The PDK used here is IHP SG13G2 with a modified .lib file: the timing, capacitance and power values were changed, while the .lef, .gds and wire RC files are unchanged. All results below are for the modified .lib, and differ from what the original PDK gives.

--- config.mk ---
export PLATFORM = ihp-sg13g2
export DESIGN_NAME = mem_stage_data_access
export DESIGN_NICKNAME = d
export VERILOG_FILES = /design/src/rtl/mem_stage_data_access.sv
export SDC_FILE = /design/constraint.sdc
export NUM_CORES = 1
export LEC_CHECK = 0
export ABC_CLOCK_PERIOD_IN_PS = 2600
export BUFFER_PORTS_ARGS = -buffer_cell sg13g2_buf_2
export CAP_MARGIN = 20
export CORE_MARGIN = 20
export CORE_UTILIZATION = 48
export CTS_BUF_LIST = sg13g2_buf_4
export DETAILED_ROUTE_END_ITERATION = 6
export LIB_FILES = /design/modified/sg13g2_stdcell_typ_1p20V_25C.lib
export PLACE_DENSITY = 0.8
export SETUP_SLACK_MARGIN = 0.05
export SLEW_MARGIN = 5
export SYNTH_ARGS = -nofsm -noshare
export SYNTH_HDL_FRONTEND = slang
export SYNTH_SLANG_ARGS = --single-unit
--- constraint.sdc ---
create_clock -name clk -period 2.6 [get_ports clk]
set_clock_uncertainty 0.1 [all_clocks]
set_input_delay 0.39 -clock clk [delete_from_list [all_inputs] [get_ports clk]]
set_output_delay 0.39 -clock clk [all_outputs]
set_load 0.005 [all_outputs]
--- src/rtl/mem_stage_data_access.sv ---
// MEM-stage data-memory access unit: turns an EX/MEM load/store into a req/ack
// transaction, steers store lanes, extends load data and stalls until done.
module mem_stage_data_access #(
    parameter int unsigned TIMEOUT_CYCLES = 255
) (
    input  logic        clk,
    input  logic        reset,
    input  logic [31:0] memAddress,
    input  logic [31:0] memWriteData,
    input  logic        memRead,
    input  logic        memWrite,
    input  logic [2:0]  memFunct3,
    output logic        dmemReq,
    output logic        dmemWe,
    output logic [31:0] dmemAddr,
    output logic [31:0] dmemWdata,
    output logic [3:0]  dmemByteEn,
    input  logic [31:0] dmemRdata,
    input  logic        dmemAck,
    output logic [31:0] memMemoryData,
    output logic        memStall,
    output logic        memAccessFault,
    output logic        memTimeout,
    output logic [1:0]  fsm_state
);
    localparam logic [1:0] IDLE = 2'd0;
    localparam logic [1:0] BUSY = 2'd1;
    localparam logic [1:0] DONE = 2'd2;
    localparam logic [15:0] TIMEOUT_LIMIT = 16'(TIMEOUT_CYCLES);

    logic [1:0]  state;
    logic [15:0] busy_count;
    logic [1:0]  lat_offset;
    logic [2:0]  lat_funct3;
    logic        access;
    logic        funct3_legal;
    logic        misaligned;
    logic        access_fault;
    logic        access_ok;
    logic        timed_out;
    logic [3:0]  byte_en;
    logic [31:0] wdata;
    logic [31:0] shifted;
    logic [31:0] load_value;

    assign fsm_state = state;

    always_comb begin
        access = memRead | memWrite;
        funct3_legal = 1'b0;
        case (memFunct3)
            3'b000, 3'b001, 3'b010: funct3_legal = 1'b1;
            3'b100, 3'b101:         funct3_legal = ~memWrite;
            default:                funct3_legal = 1'b0;
        endcase
        misaligned = ((memFunct3[1:0] == 2'b01) & memAddress[0])
                   | ((memFunct3[1:0] == 2'b10) & (memAddress[1:0] != 2'b00));
        access_fault = access & ((memRead & memWrite) | ~funct3_legal | misaligned);
        access_ok = access & ~access_fault;
    end

    // Lane selection follows access size for loads too, so the memory sees
    // which bytes are actually being read.
    always_comb begin
        byte_en = 4'b1111;
        wdata = memWriteData;
        case (memFunct3[1:0])
            2'b00: begin
                byte_en = 4'b0001 << memAddress[1:0];
                wdata = {4{memWriteData[7:0]}};
            end
            2'b01: begin
                byte_en = memAddress[1] ? 4'b1100 : 4'b0011;
                wdata = {2{memWriteData[15:0]}};
            end
            default: begin
                byte_en = 4'b1111;
                wdata = memWriteData;
            end
        endcase
    end

    always_comb begin
        shifted = dmemRdata >> {lat_offset, 3'b000};
        case (lat_funct3)
            3'b000:  load_value = {{24{shifted[7]}}, shifted[7:0]};
            3'b001:  load_value = {{16{shifted[15]}}, shifted[15:0]};
            3'b100:  load_value = {24'd0, shifted[7:0]};
            3'b101:  load_value = {16'd0, shifted[15:0]};
            default: load_value = dmemRdata;
        endcase
        timed_out = (busy_count + 16'd1) == TIMEOUT_LIMIT;
    end

    assign memStall = ~reset & (((state == IDLE) & access_ok) | (state == BUSY));

    always_ff @(posedge clk or posedge reset) begin
        if (reset) begin
            state          <= IDLE;
            busy_count     <= 16'd0;
            lat_offset     <= 2'd0;
            lat_funct3     <= 3'd0;
            dmemReq        <= 1'b0;
            dmemWe         <= 1'b0;
            dmemAddr       <= 32'd0;
            dmemWdata      <= 32'd0;
            dmemByteEn     <= 4'd0;
            memMemoryData  <= 32'd0;
            memAccessFault <= 1'b0;
            memTimeout     <= 1'b0;
        end else begin
            memAccessFault <= 1'b0;
            memTimeout     <= 1'b0;
            case (state)
                IDLE: begin
                    if (access_ok) begin
                        state      <= BUSY;
                        busy_count <= 16'd0;
                        lat_offset <= memAddress[1:0];
                        lat_funct3 <= memFunct3;
                        dmemReq    <= 1'b1;
                        dmemWe     <= memWrite;
                        dmemAddr   <= {memAddress[31:2], 2'b00};
                        dmemWdata  <= wdata;
                        dmemByteEn <= byte_en;
                    end else if (access_fault) begin
                        memAccessFault <= 1'b1;
                        memMemoryData  <= 32'd0;
                    end
                end
                BUSY: begin
                    // Ack takes priority over a timeout landing on the same edge.
                    if (dmemAck) begin
                        dmemReq       <= 1'b0;
                        memMemoryData <= dmemWe ? 32'd0 : load_value;
                        state         <= DONE;
                    end else if (timed_out) begin
                        dmemReq       <= 1'b0;
                        memMemoryData <= 32'd0;
                        memTimeout    <= 1'b1;
                        state         <= DONE;
                    end else begin
                        busy_count <= busy_count + 16'd1;
                    end
                end
                DONE:    state <= IDLE;
                default: state <= IDLE;
            endcase
        end
    end
endmodule

--- ihp-sg13g2_excerpts/config.mk ---
# Some lines of ihp-sg13g2/config.mk
# A value set with ?= is a default, which the design's own settings replace.
export DONT_USE_CELLS += \
sg13g2_lgcp_1 \
sg13g2_sighold \
sg13g2_slgcp_1 \
sg13g2_dfrbp_2
export MIN_ROUTING_LAYER    ?= Metal2
export MAX_ROUTING_LAYER    ?= Metal5
--- ihp-sg13g2_excerpts/tech.lef ---
# Some lines of ihp-sg13g2/lef/sg13g2_tech.lef
LAYER Metal2
  TYPE ROUTING ;
  DIRECTION VERTICAL ;
  PITCH 0.48 ;
  WIDTH 0.20 ;
END Metal2
LAYER Metal3
  TYPE ROUTING ;
  DIRECTION HORIZONTAL ;
  PITCH 0.42 ;
  WIDTH 0.20 ;
END Metal3
LAYER Metal4
  TYPE ROUTING ;
  DIRECTION VERTICAL ;
  PITCH 0.48 ;
  WIDTH 0.20 ;
END Metal4
LAYER Metal5
  TYPE ROUTING ;
  DIRECTION HORIZONTAL ;
  PITCH 0.42 ;
  WIDTH 0.20 ;
END Metal5
# Some lines of ihp-sg13g2/lef/sg13g2_stdcell.lef
SITE CoreSite
  CLASS CORE ;
  SIZE 0.48 BY 3.78 ;
END CoreSite
--- ihp-sg13g2_excerpts/setRC.tcl ---
# Some lines of ihp-sg13g2/setRC.tcl
# Resistance in kohm and capacitance in pF, per um of wire. Final timing uses extracted values instead.
set_layer_rc -layer Metal2 -resistance 2.53519E-03 -capacitance 1.69121E-04
set_layer_rc -layer Metal3 -resistance 1.54329E-03 -capacitance 1.82832E-04
set_layer_rc -layer Metal4 -resistance 6.31424E-04 -capacitance 1.66454E-04
set_layer_rc -layer Metal5 -resistance 6.84051E-04 -capacitance 8.57431E-05
set_wire_rc -signal -resistance 2.07259E-03 -capacitance 1.73072E-04
set_wire_rc -clock -resistance 2.48603E-03 -capacitance 1.44812E-04
--- ihp-sg13g2_excerpts/modified/cells.lib ---
/* Modified .lib (not the original IHP SG13G2 values) */
/* An excerpt, not the whole library; the values are the modified ones that the flow read. It holds,
   for a selection of cell families, the type with the most instances after synthesis of the first
   run. Some cells of the worst setup path after layout of the first run are included. Some of that
   path's arcs have their delay table, with only the index points near the path's slews and loads.
   Where several tables fit an arc's edges, the slowest sets its delay; tables that set no delay on
   this path are left out. Further tables are examples, with their first few index points only.
   Other cells, attributes and tables are omitted. */
/* /design/modified/sg13g2_stdcell_typ_1p20V_25C.lib (modified) */
library (sg13g2_stdcell_typ_1p20V_25C) {
  delay_model : table_lookup;
  capacitive_load_unit (1,pf);
  leakage_power_unit : "1pW";
  time_unit : "1ns";
  voltage_unit : "1V";
  nom_voltage : 1.2;
  power_lut_template (POWER_7x7ds1) {
    variable_1 : input_transition_time;
    variable_2 : total_output_net_capacitance;
  }
  lu_table_template (TIMING_DELAY_7x7ds1) {
    variable_1 : input_net_transition;
    variable_2 : total_output_net_capacitance;
  }
  power_lut_template (passive_POWER_7x1ds1) {
    variable_1 : input_transition_time;
  }
  cell (sg13g2_a21o_1) {
    area : 12.7008;
    pin (X) {
      direction : "output";
      function : "((A1*A2)+B1)";
      timing () {
        related_pin : "A2";
        timing_sense : positive_unate;
        timing_type : combinational;
        when : "!B1";
        cell_rise (TIMING_DELAY_7x7ds1) {
          index_1 ("0.0186, 0.0966");
          index_2 ("0.001, 0.0234");
          values ( \
            "0.0906193, 0.166147", \
            "0.126165, 0.202147" \
          );
        }
      }
    }
    pin (A1) {
      direction : "input";
      capacitance : 0.00290781;
    }
    pin (A2) {
      direction : "input";
      capacitance : 0.00300385;
    }
    pin (B1) {
      direction : "input";
      capacitance : 0.00281584;
    }
  }
  cell (sg13g2_a21oi_1) {
    area : 9.072;
    cell_leakage_power : 76.6996;
    pin (Y) {
      direction : "output";
      function : "!((A1*A2)+B1)";
      internal_power () {
        related_pin : "B1";
        rise_power (POWER_7x7ds1) {
          index_1 ("0.0186, 0.0966, 0.174");
          index_2 ("0.001, 0.0234, 0.039");
          values ( \
            "0.00282212, 0.00338519, 0.00333325", \
            "0.00274732, 0.00307201, 0.00313245", \
            "0.00294111, 0.00297568, 0.00305056" \
          );
        }
      }
    }
    pin (A1) {
      direction : "input";
      capacitance : 0.00322489;
    }
    pin (A2) {
      direction : "input";
      capacitance : 0.00326295;
    }
    pin (B1) {
      direction : "input";
      capacitance : 0.00307977;
    }
  }
  cell (sg13g2_and4_1) {
    area : 14.5152;
    cell_leakage_power : 92.6645;
    pin (X) {
      direction : "output";
      function : "(A*B*C*D)";
      timing () {
        related_pin : "A";
        timing_sense : positive_unate;
        timing_type : combinational;
        cell_rise (TIMING_DELAY_7x7ds1) {
          index_1 ("0.0186, 0.0966");
          index_2 ("0.001, 0.0234");
          values ( \
            "0.126299, 0.218282", \
            "0.159685, 0.252428" \
          );
        }
      }
    }
    pin (A) {
      direction : "input";
      capacitance : 0.00227498;
    }
    pin (B) {
      direction : "input";
      capacitance : 0.00239596;
    }
    pin (C) {
      direction : "input";
      capacitance : 0.00239154;
    }
    pin (D) {
      direction : "input";
      capacitance : 0.00239918;
    }
  }
  cell (sg13g2_buf_1) {
    area : 7.2576;
    cell_leakage_power : 111.42;
    pin (X) {
      direction : "output";
      function : "A";
      timing () {
        related_pin : "A";
        timing_sense : positive_unate;
        timing_type : combinational;
        cell_rise (TIMING_DELAY_7x7ds1) {
          index_1 ("0.0186, 0.0966, 0.174, 0.3294");
          index_2 ("0.001, 0.0234, 0.039");
          values ( \
            "0.0308146, 0.0714953, 0.0985124", \
            "0.0514441, 0.0925214, 0.119582", \
            "0.0643486, 0.105883, 0.132893", \
            "0.082403, 0.125676, 0.152635" \
          );
        }
      }
    }
    pin (A) {
      direction : "input";
      capacitance : 0.00291977;
    }
  }
  cell (sg13g2_dfrbpq_1) {
    area : 48.9888;
    cell_leakage_power : 515.621;
    pin (Q) {
      direction : "output";
      function : "IQ";
      timing () {
        related_pin : "CLK";
        timing_sense : non_unate;
        timing_type : rising_edge;
        cell_rise (TIMING_DELAY_7x7ds1) {
          index_1 ("0.0186, 0.0966");
          index_2 ("0.001, 0.0234, 0.039");
          values ( \
            "0.110982, 0.157305, 0.188059", \
            "0.137657, 0.184388, 0.215225" \
          );
        }
      }
    }
    pin (CLK) {
      direction : "input";
      capacitance : 0.0034344;
      internal_power () {
        rise_power (passive_POWER_7x1ds1) {
          index_1 ("0.0186, 0.0966, 0.174");
          values ( \
            "0.00983165, 0.00948784, 0.00951134" \
          );
        }
      }
    }
    pin (D) {
      direction : "input";
      capacitance : 0.00176033;
    }
    pin (RESET_B) {
      direction : "input";
      capacitance : 0.00630746;
    }
    ff (IQ,IQN) {
      clear : "RESET_B'";
      clocked_on : "CLK";
      next_state : "D";
    }
  }
  cell (sg13g2_inv_1) {
    area : 5.4432;
    cell_leakage_power : 29.6115;
    pin (Y) {
      direction : "output";
      function : "!(A)";
      timing () {
        related_pin : "A";
        timing_sense : negative_unate;
        timing_type : combinational;
        cell_rise (TIMING_DELAY_7x7ds1) {
          index_1 ("0.0186, 0.0966, 0.174");
          index_2 ("0.001, 0.0234, 0.039");
          values ( \
            "0.0158348, 0.0653706, 0.0986655", \
            "0.0306717, 0.0980818, 0.132703", \
            "0.0380837, 0.123993, 0.162652" \
          );
        }
      }
    }
    pin (A) {
      direction : "input";
      capacitance : 0.00272408;
    }
  }
  cell (sg13g2_mux2_1) {
    area : 18.144;
    cell_leakage_power : 162.584;
    pin (X) {
      direction : "output";
      function : "(!S*A0)+(S*A1)";
      internal_power () {
        related_pin : "S";
        rise_power (POWER_7x7ds1) {
          index_1 ("0.0186, 0.0966");
          index_2 ("0.001, 0.0234");
          values ( \
            "0.0084414, 0.00879535", \
            "0.00835645, 0.00869246" \
          );
        }
      }
    }
    pin (A0) {
      direction : "input";
      capacitance : 0.00239127;
    }
    pin (A1) {
      direction : "input";
      capacitance : 0.00248076;
    }
    pin (S) {
      direction : "input";
      capacitance : 0.00434327;
    }
  }
  cell (sg13g2_mux2_2) {
    area : 19.9584;
    pin (X) {
      direction : "output";
      function : "(!S*A0)+(S*A1)";
      timing () {
        related_pin : "S";
        timing_sense : positive_unate;
        timing_type : combinational;
        when : "(!A0 * A1)";
        cell_rise (TIMING_DELAY_7x7ds1) {
          index_1 ("0.0966, 0.174, 0.3294");
          index_2 ("0.001, 0.0468");
          values ( \
            "0.139732, 0.225805", \
            "0.168029, 0.255707", \
            "0.21113, 0.302793" \
          );
        }
      }
    }
    pin (A0) {
      direction : "input";
      capacitance : 0.00238399;
    }
    pin (A1) {
      direction : "input";
      capacitance : 0.00247273;
    }
    pin (S) {
      direction : "input";
      capacitance : 0.00433627;
    }
  }
  cell (sg13g2_nand2_1) {
    area : 7.2576;
    cell_leakage_power : 46.31;
    pin (Y) {
      direction : "output";
      function : "!(A*B)";
    }
    pin (A) {
      direction : "input";
      capacitance : 0.00334768;
    }
    pin (B) {
      direction : "input";
      capacitance : 0.00345462;
    }
  }
  cell (sg13g2_nand4_1) {
    area : 10.8864;
    pin (Y) {
      direction : "output";
      function : "!(A*B*C*D)";
      timing () {
        related_pin : "C";
        timing_sense : negative_unate;
        timing_type : combinational;
        cell_fall (TIMING_DELAY_7x7ds1) {
          index_1 ("0.0186, 0.0966");
          index_2 ("0.001, 0.0234");
          values ( \
            "0.0783978, 0.254543", \
            "0.103792, 0.284231" \
          );
        }
      }
    }
    pin (A) {
      direction : "input";
      capacitance : 0.00333039;
    }
    pin (B) {
      direction : "input";
      capacitance : 0.00349199;
    }
    pin (C) {
      direction : "input";
      capacitance : 0.00351372;
    }
    pin (D) {
      direction : "input";
      capacitance : 0.00347923;
    }
  }
  cell (sg13g2_nor2_1) {
    area : 7.2576;
    cell_leakage_power : 75.4604;
    pin (Y) {
      direction : "output";
      function : "!(A+B)";
    }
    pin (A) {
      direction : "input";
      capacitance : 0.00377044;
    }
    pin (B) {
      direction : "input";
      capacitance : 0.00361963;
    }
  }
  cell (sg13g2_nor4_2) {
    area : 21.7728;
    pin (Y) {
      direction : "output";
      function : "!(A+B+C+D)";
      timing () {
        related_pin : "B";
        timing_sense : negative_unate;
        timing_type : combinational;
        cell_rise (TIMING_DELAY_7x7ds1) {
          index_1 ("0.0966, 0.174, 0.3294");
          index_2 ("0.001, 0.0468");
          values ( \
            "0.13309, 0.411987", \
            "0.149767, 0.433433", \
            "0.172745, 0.474101" \
          );
        }
      }
    }
    pin (A) {
      direction : "input";
      capacitance : 0.00714101;
    }
    pin (B) {
      direction : "input";
      capacitance : 0.00708928;
    }
    pin (C) {
      direction : "input";
      capacitance : 0.00703335;
    }
    pin (D) {
      direction : "input";
      capacitance : 0.00686212;
    }
  }
  cell (sg13g2_o21ai_1) {
    area : 9.072;
    cell_leakage_power : 83.5824;
    pin (Y) {
      direction : "output";
      function : "!((A1+A2)*B1)";
      timing () {
        related_pin : "A1";
        timing_sense : negative_unate;
        timing_type : combinational;
        cell_rise (TIMING_DELAY_7x7ds1) {
          index_1 ("0.0186, 0.0966");
          index_2 ("0.0234, 0.039, 0.0648");
          values ( \
            "0.174429, 0.258168, 0.396254", \
            "0.199705, 0.283664, 0.421946" \
          );
        }
      }
    }
    pin (A1) {
      direction : "input";
      capacitance : 0.00313554;
    }
    pin (A2) {
      direction : "input";
      capacitance : 0.00310676;
    }
    pin (B1) {
      direction : "input";
      capacitance : 0.00298496;
    }
  }
  cell (sg13g2_or2_1) {
    area : 9.072;
    cell_leakage_power : 74.6817;
    pin (X) {
      direction : "output";
      function : "(A+B)";
      timing () {
        related_pin : "A";
        timing_sense : positive_unate;
        timing_type : combinational;
        cell_rise (TIMING_DELAY_7x7ds1) {
          index_1 ("0.0186, 0.0966");
          index_2 ("0.001, 0.0234");
          values ( \
            "0.0512937, 0.11133", \
            "0.0851127, 0.145625" \
          );
        }
      }
    }
    pin (A) {
      direction : "input";
      capacitance : 0.00308594;
    }
    pin (B) {
      direction : "input";
      capacitance : 0.0028714;
    }
  }
  cell (sg13g2_tielo) {
    area : 7.2576;
    cell_leakage_power : 46.2784;
    pin (L_LO) {
      direction : "output";
      function : "0";
    }
  }
}
Results with the modified .lib:
Word-level counts from Yosys, hierarchy flattened
Cells that the tools add are included.

Flip-flop bits (word level): 125. Output and inout bits: 107. Logic and storage cells: 90.

Add/sub/neg operators: 1. Eq/ne operators: 17. Shift-type cells: 2. Multiplexer cells: 29. Bitwise operators: 16. Reductions and logical operators: 13.

Operator list (number): $mux 32 (5); $pmux 32 s2 (2); $pmux 32 s4 (1); $mux 16 (3); $pmux 16 s2 (1); $shr 32x5->16 (1); $add 16x1->16 const B (1); $eq 16x8->1 const B (1); $eq 3x3->1 const B (4); $ne 2x2->1 const B (5); $mux 1 (9); $pmux 4 s2 (1); $reduce_and 4->1 (2); $and 1x1->1 (7); $eq 3x1->1 const B (2); $logic_not 3->1 (2); $mux 2 (3); $or 1x1->1 (5); $eq 2x1->1 const B (2); $logic_not 2->1 (2); $mux 4 (1); $not 1->1 (4); $pmux 1 s2 (2); $pmux 2 s2 (1); other kinds (9) (11).

Depth between registers and ports, before layout
Gate-level depths: netlist of the first run.

Depth after elaboration: 12. Gate-level depth with buffers: 9.

Worst setup path before layout of the first run
OpenSTA, ideal clock, no wires.

Path type: input to output. Start: input port memFunct3[0]. End: output port memStall. Arrival time: 1138 ps. Setup slack: 972 ps. Cell stages on the path: 7. Cells stage by stage: nor4_1 > nor2_1 > or3_1 > buf_2 > buf_4 > buf_1 > a21oi_1.

Word-level cells in the longest chain between the ends: 12. Elaborated cells between the ends (all ways): 22. Those cells by class: 6 x eq/ne; 1 x mux; 12 x bitwise; 3 x reduce/logical.

Ends and longest elaborated chain: start: declaration (RTL line 12) `input logic [2:0] memFunct3,`; $eq 3x1->1, or another cell as far along (RTL line 51) `case (memFunct3)`; $reduce_or 3->1 / $reduce_or 2->1 (equally long branches) (RTL line 51); $pmux 1 s2 (RTL line 51); $not 1->1 (RTL line 58) `access_fault = access & ((memRead & memWrite) | ~funct3_legal | misaligned);`; $or 1x1->1 (RTL line 58); $or 1x1->1 (*) (RTL line 58); $and 1x1->1 (*) (RTL line 58); $not 1->1 (*) (RTL line 59) `access_ok = access & ~access_fault;`; $and 1x1->1 (*) (RTL line 59); $and 1x1->1 (*) (RTL line 95) `assign memStall = ~reset & (((state == IDLE) & access_ok) | (state == BUSY));`; $or 1x1->1 (*) (RTL line 95); $and 1x1->1 (*) (RTL line 95); end: declaration (RTL line 21) `output logic memStall,`.

Every way passes the cells marked *; elsewhere a longest branch is shown, timed or not.

Worst setup path in the final report of the first run
Start: register busy_count[6]. End: register memMemoryData[25].

Word-level cells in the longest chain between the ends: 4.

Ends and longest elaborated chain: start: declaration (RTL line 32) `logic [15:0] busy_count;`; start signal: assignment (RTL line 143) `busy_count <= busy_count + 16'd1;`; $add 16x1->16 (RTL line 92) `timed_out = (busy_count + 16'd1) == TIMEOUT_LIMIT;`; $eq 16x8->1 (RTL line 92); $ne 3x3->1 (no source line); $reduce_and 4->1 (no source line); end signal: assignment (RTL line 135) `memMemoryData <= dmemWe ? 32'd0 : load_value;`; end: declaration (RTL line 20) `output logic [31:0] memMemoryData,`.

No other way between the ends. A chain may end at the register's enable or synchronous reset.

Cells and area after synthesis of the first run, for the excerpt's cell types
Cells by type: dfrbpq_1 (number 125, area 6123.6 um^2); a21oi_1 (number 81, area 734.8 um^2); mux2_1 (number 65, area 1179.4 um^2); nand2_1 (number 61, area 442.7 um^2); o21ai_1 (number 50, area 453.6 um^2); buf_1 (number 34, area 246.8 um^2); a21o_1 (number 32, area 406.4 um^2); nor2_1 (number 27, area 196.0 um^2); inv_1 (number 19, area 103.4 um^2); or2_1 (number 11, area 99.8 um^2); nand4_1 (number 5, area 54.4 um^2); and4_1 (number 2, area 29.0 um^2); nor4_2 (number 1, area 21.8 um^2); mux2_2 (number 1, area 20.0 um^2); tielo (number 1, area 7.3 um^2); types not in the excerpt (18) (number 87, area 899.6 um^2); total (number 602, area 11018.5 um^2).

Slew, load and delay along the final worst setup path of the first run
Extracted parasitics: loads include the wires, and delays are computed at the effective capacitance, not at the whole load.

Path type: register to register. Clock arrival at the launching flip-flop: 0.2303 ns.

Arcs: dfrbpq_1 (timing arc CLK to Q, transitions rise to rise, wire delay to the input 0.0000 ns, input slew 0.0243 ns, load capacitance 0.0176 pF, cell delay 0.1472 ns, output arrival 0.3776 ns); nand4_1 (timing arc C to Y, transitions rise to fall, wire delay to the input 0.0001 ns, input slew 0.0563 ns, load capacitance 0.0206 pF, cell delay 0.2468 ns, output arrival 0.6245 ns); nor4_2 (timing arc B to Y, transitions fall to rise, wire delay to the input 0.0003 ns, input slew 0.2505 ns, load capacitance 0.0293 pF, cell delay 0.3412 ns, output arrival 0.9660 ns); mux2_2 (timing arc S to X, transitions rise to rise, wire delay to the input 0.0003 ns, input slew 0.3083 ns, load capacitance 0.0196 pF, cell delay 0.2421 ns, output arrival 1.2085 ns); nor2_2 (timing arc B to Y, transitions rise to fall, wire delay to the input 0.0003 ns, input slew 0.0669 ns, load capacitance 0.0042 pF, cell delay 0.0376 ns, output arrival 1.2464 ns); o21ai_1 (timing arc A1 to Y, transitions fall to rise, wire delay to the input 0.0000 ns, input slew 0.0423 ns, load capacitance 0.0381 pF, cell delay 0.2607 ns, output arrival 1.5071 ns); buf_1 (timing arc A to X, transitions rise to rise, wire delay to the input 0.0009 ns, input slew 0.3086 ns, load capacitance 0.0215 pF, cell delay 0.1192 ns, output arrival 1.6271 ns); buf_1 (timing arc A to X, transitions rise to rise, wire delay to the input 0.0003 ns, input slew 0.0609 ns, load capacitance 0.0278 pF, cell delay 0.0904 ns, output arrival 1.7178 ns); buf_1 (timing arc A to X, transitions rise to rise, wire delay to the input 0.0003 ns, input slew 0.0741 ns, load capacitance 0.0342 pF, cell delay 0.1050 ns, output arrival 1.8231 ns); a21o_1 (timing arc A2 to X, transitions rise to rise, wire delay to the input 0.0005 ns, input slew 0.0900 ns, load capacitance 0.0037 pF, cell delay 0.1324 ns, output arrival 1.9560 ns).

Arrival time: 1.9560 ns. Data required time: 2.6440 ns. Setup slack: 0.6879 ns.

Results with the modified .lib:
==> qor.txt, run 1 <==
status - complete, but fails checks
failing checks - max-fanout violations
vias in the first global route - 5,713
share of cells above drive strength 1 - 29.76%
crit-path cells - nand4_1 -> nor4_2 -> mux2_2 -> nor2_2 -> o21ai_1 -> buf_1 -> buf_1 -> buf_1 -> a21o_1
Die Wd - 191.5 um
Metal4 Wirelength - 818 um
Arr. time, crit path - 1.96 ns
Mapped Area - 11,020 um2
share of power burned in registers - 51.9%
Port Buffer Count - 208
DR WL/cell - 29.58 um
worst vdd ir - 7803 uV
area delta synth->final - 24.78%
synthesized area per cell - 18.30 um2
RSZ-0062 raised after global routing - false
Area after DPL - 13,020 um2
TritonCTS buffer count - 49
post-DP HPWL - 21,470 um
Slew Viols, Final - 0
clock period minus worst slack - 1.912 ns
Ports - 211
Synth Warn # - 1
clock power share - 26.0%
PD cells - 435.8 nW/um2
cts repair resizes - 0
Antenna Violating Nets Remaining - 0
Final period util - 73.54%
routability cong. - 0.6206
pin count of the biggest net entering global routing - 17
initial antenna violation count - 0
actual slew at the worst max-slew pin - 0.3835 ns
drt via density - 6.068
Slew headroom - 84.70%
htree depth - 5
max-fanout violation count - 1
HP Class - reg2reg
Crit. End Element - flop
Setup Buffers After CTS - 0
Hold Vio Cnt, Final - 0
wl on Metal2 - 12,460 um
CP dominant cell by count - buf_1
sw frac - 22.88%
Setup Viol. Count Final - 0
die area - 36,680 um2
max_cap viols - 0
final wirelength - 26,240 um
Clock Latency Late Sink - 0.23 ns
top fanout value on the critical path - 8
first-pass GRT wire length - 39,510 um
Hold-fix buffers, CTS - 0
register area share after synthesis - 55.58%
clock slew at reported path FFs - 0.02 ns
fin area - 13,750 um2
Max Fclk - 523.0 MHz
vias - 5,382
total power - 5.992 mW
Root Buffer - buf_4
Post-Synthesis Cells - 602
Die H - 191.5 um
GRT overflow - 0
CP Launch Type - flop
DR DRC count - 0
Slowest-stage cell, CP - nor4_2
Setup CP Type - reg2reg
diodes inserted - 0
Synth cell types - 33
commonest non-fill, non-tap cell in the layout - buf_2
CTS tree - built
Starting Density - 49.43%
Gate power share - 22.1%
Tapcell Cnt - 0
Setup TNS Final - 0 ns
Critical Path RT - 2.64 ns
area of the core - 22,290 um2
final cell count without fillers - 887
DR pass1 iterations - 5
maximum clock path buffer count - 3
FF+latch count, synth - 125
CP peak stage delay - 0.34 ns
nets - 990
sw power - 1.371 mW
DR WL Metal3 - 12,940 um
Synth Flop Type - dfrbpq_1
DP Cell Count - 835
1st-iter DRT viols - 341
clk sink count - 125
P_int - 4.620 mW
commonest cells after routing, fill and taps aside - buf_2, dfrbpq_1, a21oi_1, mux2_1, buf_1
Tot GR Track Use - 9.478%
# rows - 39
P_leak - 514.1 nW
==> worst max-delay path, delay by kind of cell (launching register included) <==
kind,cells,cell delay [ns]
mux,1,0.24
simple gates,3,0.63
buf+inv,3,0.31
flops,1,0.15
compound gates,2,0.39
==> flip-flops by register name (all words and copies together), names as in the netlist <==
signal / count
fsm_state: 2
dmemAddr: 30
memAccessFault: 1
busy_count: 16
dmemByteEn: 4
dmemWdata: 32
memTimeout: 1
memMemoryData: 32
dmemReq: 1
lat_funct3: 3
lat_offset: 2
dmemWe: 1
==> synth_stat cells, types with 2 or more instances <==
library cell / instances / area [um2]
dfrbpq_1: 125 / 6124
buf_4: 2 / 29.03
and4_1: 2 / 29.03
a21oi_1: 81 / 734.8
nand3_1: 14 / 127.0
and2_1: 2 / 18.14
buf_2: 2 / 18.14
nor2_1: 27 / 196.0
a21o_1: 32 / 406.4
or3_1: 3 / 38.10
buf_1: 34 / 246.8
or2_1: 11 / 99.79
nor2b_1: 20 / 181.4
nor3_1: 11 / 99.79
nand4_1: 5 / 54.43
mux2_1: 65 / 1179
buf_8: 3 / 70.76
nand2b_1: 13 / 117.9
nor4_1: 2 / 21.77
o21ai_1: 50 / 453.6
nand2_1: 61 / 442.7
inv_1: 19 / 103.4
a22oi_1: 8 / 86.79
==> metrics by stage <==
stage          utilization [%]  hold slack [ns]  setup WS [ns]
2_1_floorplan                -           0.1008         0.9718
5_1_grt                  61.69           0.1254         0.5298
4_1_cts                  61.69           0.1133         0.6847
3_5_place_dp             58.42           0.1104         0.5921
3_3_place_gp             58.42           0.1072         0.6835
6_report                 61.69           0.1133         0.6879
==> logic make-up after synthesis <==
logic type      synth area share, %
flops                         55.58
mux                           10.88
compound gates                15.39
buf+inv                       4.248
simple gates                  13.83
other cells                 0.06587
==> routing by layer <==
layer | GRT usage, % | vias to the layer above | share of wire (%)
Metal1 | - | 2769 | -
Metal2 | 21.44 | 2486 | 47
Metal3 | 16.64 | 123 | 49
Metal4 | 0.3565 | 4 | 3.1
Metal5 | 0 | - | 0.091
==> power by group through the flow <==
stage / logic [mW] / registers, mW / clock network (mW)
after floorplan: 0.685 / 3.06 / 0
after global placement: 1.29 / 3.11 / 0
after detailed placement: 1.33 / 3.12 / 0
after CTS: 1.33 / 3.12 / 1.58
after global routing: 1.44 / 3.15 / 1.68
final: 1.32 / 3.11 / 1.56
==> cell type report <==
class	instances	area, um2
Multi-Input combinational cell	416	4420
Timing Repair Buffer	273	2359
Fill cell	1142	8540
Sequential cell	125	6124
Inverter	19	105.2
Tie cell	2	14.52
Clock inverter	3	16.33
Clock buffer	49	711.2
==> final timing paths <==
kind / from / to / slack (ns) / cells past startpoint
setup / recovery: busy_count[6] / memMemoryData[25] / 0.69 / 9
hold / removal: dmemWdata[20] / dmemWdata[20] / 0.11 / 2
setup reg to reg: busy_count[6] / memMemoryData[25] / 0.69 / 9
hold reg to reg: dmemWdata[20] / dmemWdata[20] / 0.11 / 2
max in group asynchronous: reset / memMemoryData[19] / 1.54 / 6
min in group asynchronous: reset / fsm_state[1] / 0.23 / 2
Power figures use the tool's default switching activity.
==> inputs of run 2 (changes only) <==
--- a/config.mk
+++ b/config.mk
@@ -5,7 +5,7 @@
 export SDC_FILE = /design/constraint.sdc
 export NUM_CORES = 1
 export LEC_CHECK = 0
-export ABC_CLOCK_PERIOD_IN_PS = 2600
+export ABC_CLOCK_PERIOD_IN_PS = 1700
 export BUFFER_PORTS_ARGS = -buffer_cell sg13g2_buf_2
 export CAP_MARGIN = 20
 export CORE_MARGIN = 20
==> constraint.sdc (replaced) <==
create_clock -name clk -period 1.7 [get_ports clk]
set_clock_uncertainty 0.1 [all_clocks]
set_input_delay 0.255 -clock clk [delete_from_list [all_inputs] [get_ports clk]]
set_output_delay 0.255 -clock clk [all_outputs]
set_load 0.005 [all_outputs]
Results with the modified .lib:
==> run 2 against run 1 <==
The run still ends with max-fanout violations unresolved. Sequential power grew 52%. Utilization rose by 0.28 points. Clock-buffer cell count unchanged. Non-clock buffer count is 7 higher. Final cell count grew 0.79%. Worst setup slack worse by 0.50 ns. Via count down 0.24%. Global-route usage is 0.12 points lower.
==> qor.txt, run 2 (synthesis results as in run 1) <==
worst vdd ir - 11,130 uV (was 7803 uV)
reg2reg path depth - 7 (was 9)
Setup Buffers After CTS - 0 (unchanged)
Critical Path RT - 1.74 ns (was 2.64 ns)
Setup TNS Final - 0 ns (unchanged)
GRT overflow - 0 (unchanged)
failing checks - max-fanout violations (unchanged)
status - complete, but fails checks (unchanged)
Setup CP Type - reg2reg (unchanged)
clk sink count - 125 (unchanged)
DR WL/cell - 29.50 um (was 29.58 um)
Slew headroom - 84.60% (was 84.70%)
drt via density - 6.006 (was 6.068)
Tapcell Cnt - 0 (unchanged)
CTS tree - built (unchanged)
clock period minus worst slack - 1.512 ns (was 1.912 ns)
initial antenna violation count - 0 (unchanged)
Slowest-stage cell, CP - o21ai_1 (was nor4_2)
Clock Latency Late Sink - 0.23 ns (about the same)
clock slew at reported path FFs - 0.02 ns (about the same)
routability cong. - 0.6263 (was 0.6206)
max-fanout violation count - 1 (unchanged)
Die Wd - 191.5 um (unchanged)
clock power share - 26.1% (was 26.0%)
PD cells - 663.8 nW/um2 (was 435.8 nW/um2)
CP Launch Type - flop (unchanged)
Port Buffer Count - 208 (unchanged)
DR DRC count - 0 (unchanged)
actual slew at the worst max-slew pin - 0.3861 ns (was 0.3835 ns)
Final period util - 88.97% (was 73.54%)
Ports - 211 (unchanged)
Crit. End Element - flop (unchanged)
share of power burned in registers - 51.7% (was 51.9%)
Gate power share - 22.1% (about the same)
Slew Viols, Final - 0 (unchanged)
htree depth - 5 (unchanged)
pin count of the biggest net entering global routing - 17 (unchanged)
maximum clock path buffer count - 3 (unchanged)
RSZ-0062 raised after global routing - false (unchanged)
cts repair resizes - 0 (unchanged)
fin area - 13,810 um2 (was 13,750 um2)
final wirelength - 26,370 um (was 26,240 um)
diodes inserted - 0 (unchanged)
first-pass GRT wire length - 39,160 um (was 39,510 um)
CP peak stage delay - 0.30 ns (was 0.34 ns)
CP bufs+invs - 1 (was 3)
commonest cells after routing, fill and taps aside - buf_2, dfrbpq_1, a21oi_1, buf_1, mux2_1 (was buf_2, dfrbpq_1, a21oi_1, mux2_1, buf_1)
Root Buffer - buf_4 (unchanged)
DR pass1 iterations - 4 (was 5)
P_int - 7.077 mW (was 4.620 mW)
Starting Density - 49.43% (unchanged)
max_cap viols - 0 (unchanged)
commonest non-fill, non-tap cell in the layout - buf_2 (unchanged)
post-DP HPWL - 21,620 um (was 21,470 um)
Die H - 191.5 um (unchanged)
CP dominant cell by count - o21ai_1 (was buf_1)
top fanout value on the critical path - 8 (unchanged)
fillcell total - 1,127 (was 1,142)
sw frac - 22.82% (was 22.88%)
P_leak - 515.9 nW (was 514.1 nW)
Hold Vio Cnt, Final - 0 (unchanged)
Hold-fix buffers, CTS - 0 (unchanged)
Max Fclk - 661.2 MHz (was 523.0 MHz)
WP depth - 7 (was 9)
sw power - 2.092 mW (was 1.371 mW)
vias - 5,369 (was 5,382)
Area after DPL - 13,090 um2 (was 13,020 um2)
# rows - 39 (unchanged)
Top delay family on crit path - compound AO/OA/AOI/OAI gates (was simple AND/OR/NAND/NOR gates)
die area - 36,680 um2 (unchanged)
Tot GR Track Use - 9.363% (was 9.478%)
crit-path cells - and4_1 -> a21oi_1 -> o21ai_1 -> nor2_2 -> o21ai_1 -> buf_1 -> a21o_1 (was nand4_1 -> nor4_2 -> mux2_2 -> nor2_2 -> o21ai_1 -> buf_1 -> buf_1 -> buf_1 -> a21o_1)
area delta synth->final - 25.36% (was 24.78%)
nets - 997 (was 990)
Hold Path Cell Cnt - 3 (was 2)
share of cells above drive strength 1 - 29.98% (was 29.76%)
Setup Viol. Count Final - 0 (unchanged)
Arr. time, crit path - 1.55 ns (was 1.96 ns)
area of the core - 22,290 um2 (unchanged)
TritonCTS buffer count - 49 (unchanged)
vias in the first global route - 5,676 (was 5,713)
biggest regs - dmemWdata x32, memMemoryData x32, dmemAddr x30 (unchanged)
HP Class - in2reg (was reg2reg)
Antenna Violating Nets Remaining - 0 (unchanged)
1st-iter DRT viols - 257 (was 341)
run 2: layer usage:
metal	up-vias	global-route usage [%]	wire length, um
Metal4	4	0.1844	773
Metal2	2463	21.72	12800
Metal3	132	16.15	12750
Metal1	2770	-	-
Metal5	-	0	52
run 2: cell type report:
| type | instances | area [um2] | area share, % |
|---|---|---|---|
| inverters | 19 | 105.2 | 0.7619 |
| multi-input cells | 416 | 4420 | 32.00 |
| clock buffers | 49 | 711.2 | 5.149 |
| clock inverters | 3 | 16.33 | 0.1182 |
| flip-flops and latches | 125 | 6124 | 44.33 |
| tie cells | 2 | 14.52 | 0.1051 |
| repair buffers | 280 | 2422 | 17.54 |
run 2: worst paths after layout:
check	startpoint	to	slack [ns]
min in group asynchronous	reset	dmemAddr[27]	0.24
max in group asynchronous	reset	dmemByteEn[0]	1.02
max	busy_count[2]	memMemoryData[13]	0.19
max reg2reg	busy_count[2]	memMemoryData[13]	0.19
min reg2reg	dmemWdata[18]	dmemWdata[18]	0.11
min	memFunct3[2]	lat_funct3[2]	0.07
run 2: power by group through the flow:
stage / Combinational, mW / Sequential (mW) / Clock (mW)
finish: 2.03 / 4.74 / 2.40
global route: 2.20 / 4.81 / 2.57
CTS: 2.04 / 4.75 / 2.42
detailed placement: 2.04 / 4.76 / 0
global placement: 1.99 / 4.75 / 0
floorplan: 1.05 / 4.67 / 0
run 2: metrics by stage:
step           hold slack (ns)  instances  worst slack (ns)  utilization, %  power [mW]
2_1_floorplan           0.1008        603            0.2103               -       5.720
3_3_place_gp            0.1070        842            0.1285           58.71       6.734
3_5_place_dp            0.1106        842           0.08609           58.71       6.807
4_1_cts                0.05468        894            0.1620           61.97       9.212
5_1_grt                0.04646        894           0.05074           61.97       9.572
6_report               0.06592        894            0.1875           61.97       9.170
run 2: tightest hold or removal path: stages:
cell and delay, ns:
buf_2 0.05, nand2_1 0.03, o21ai_1 0.03
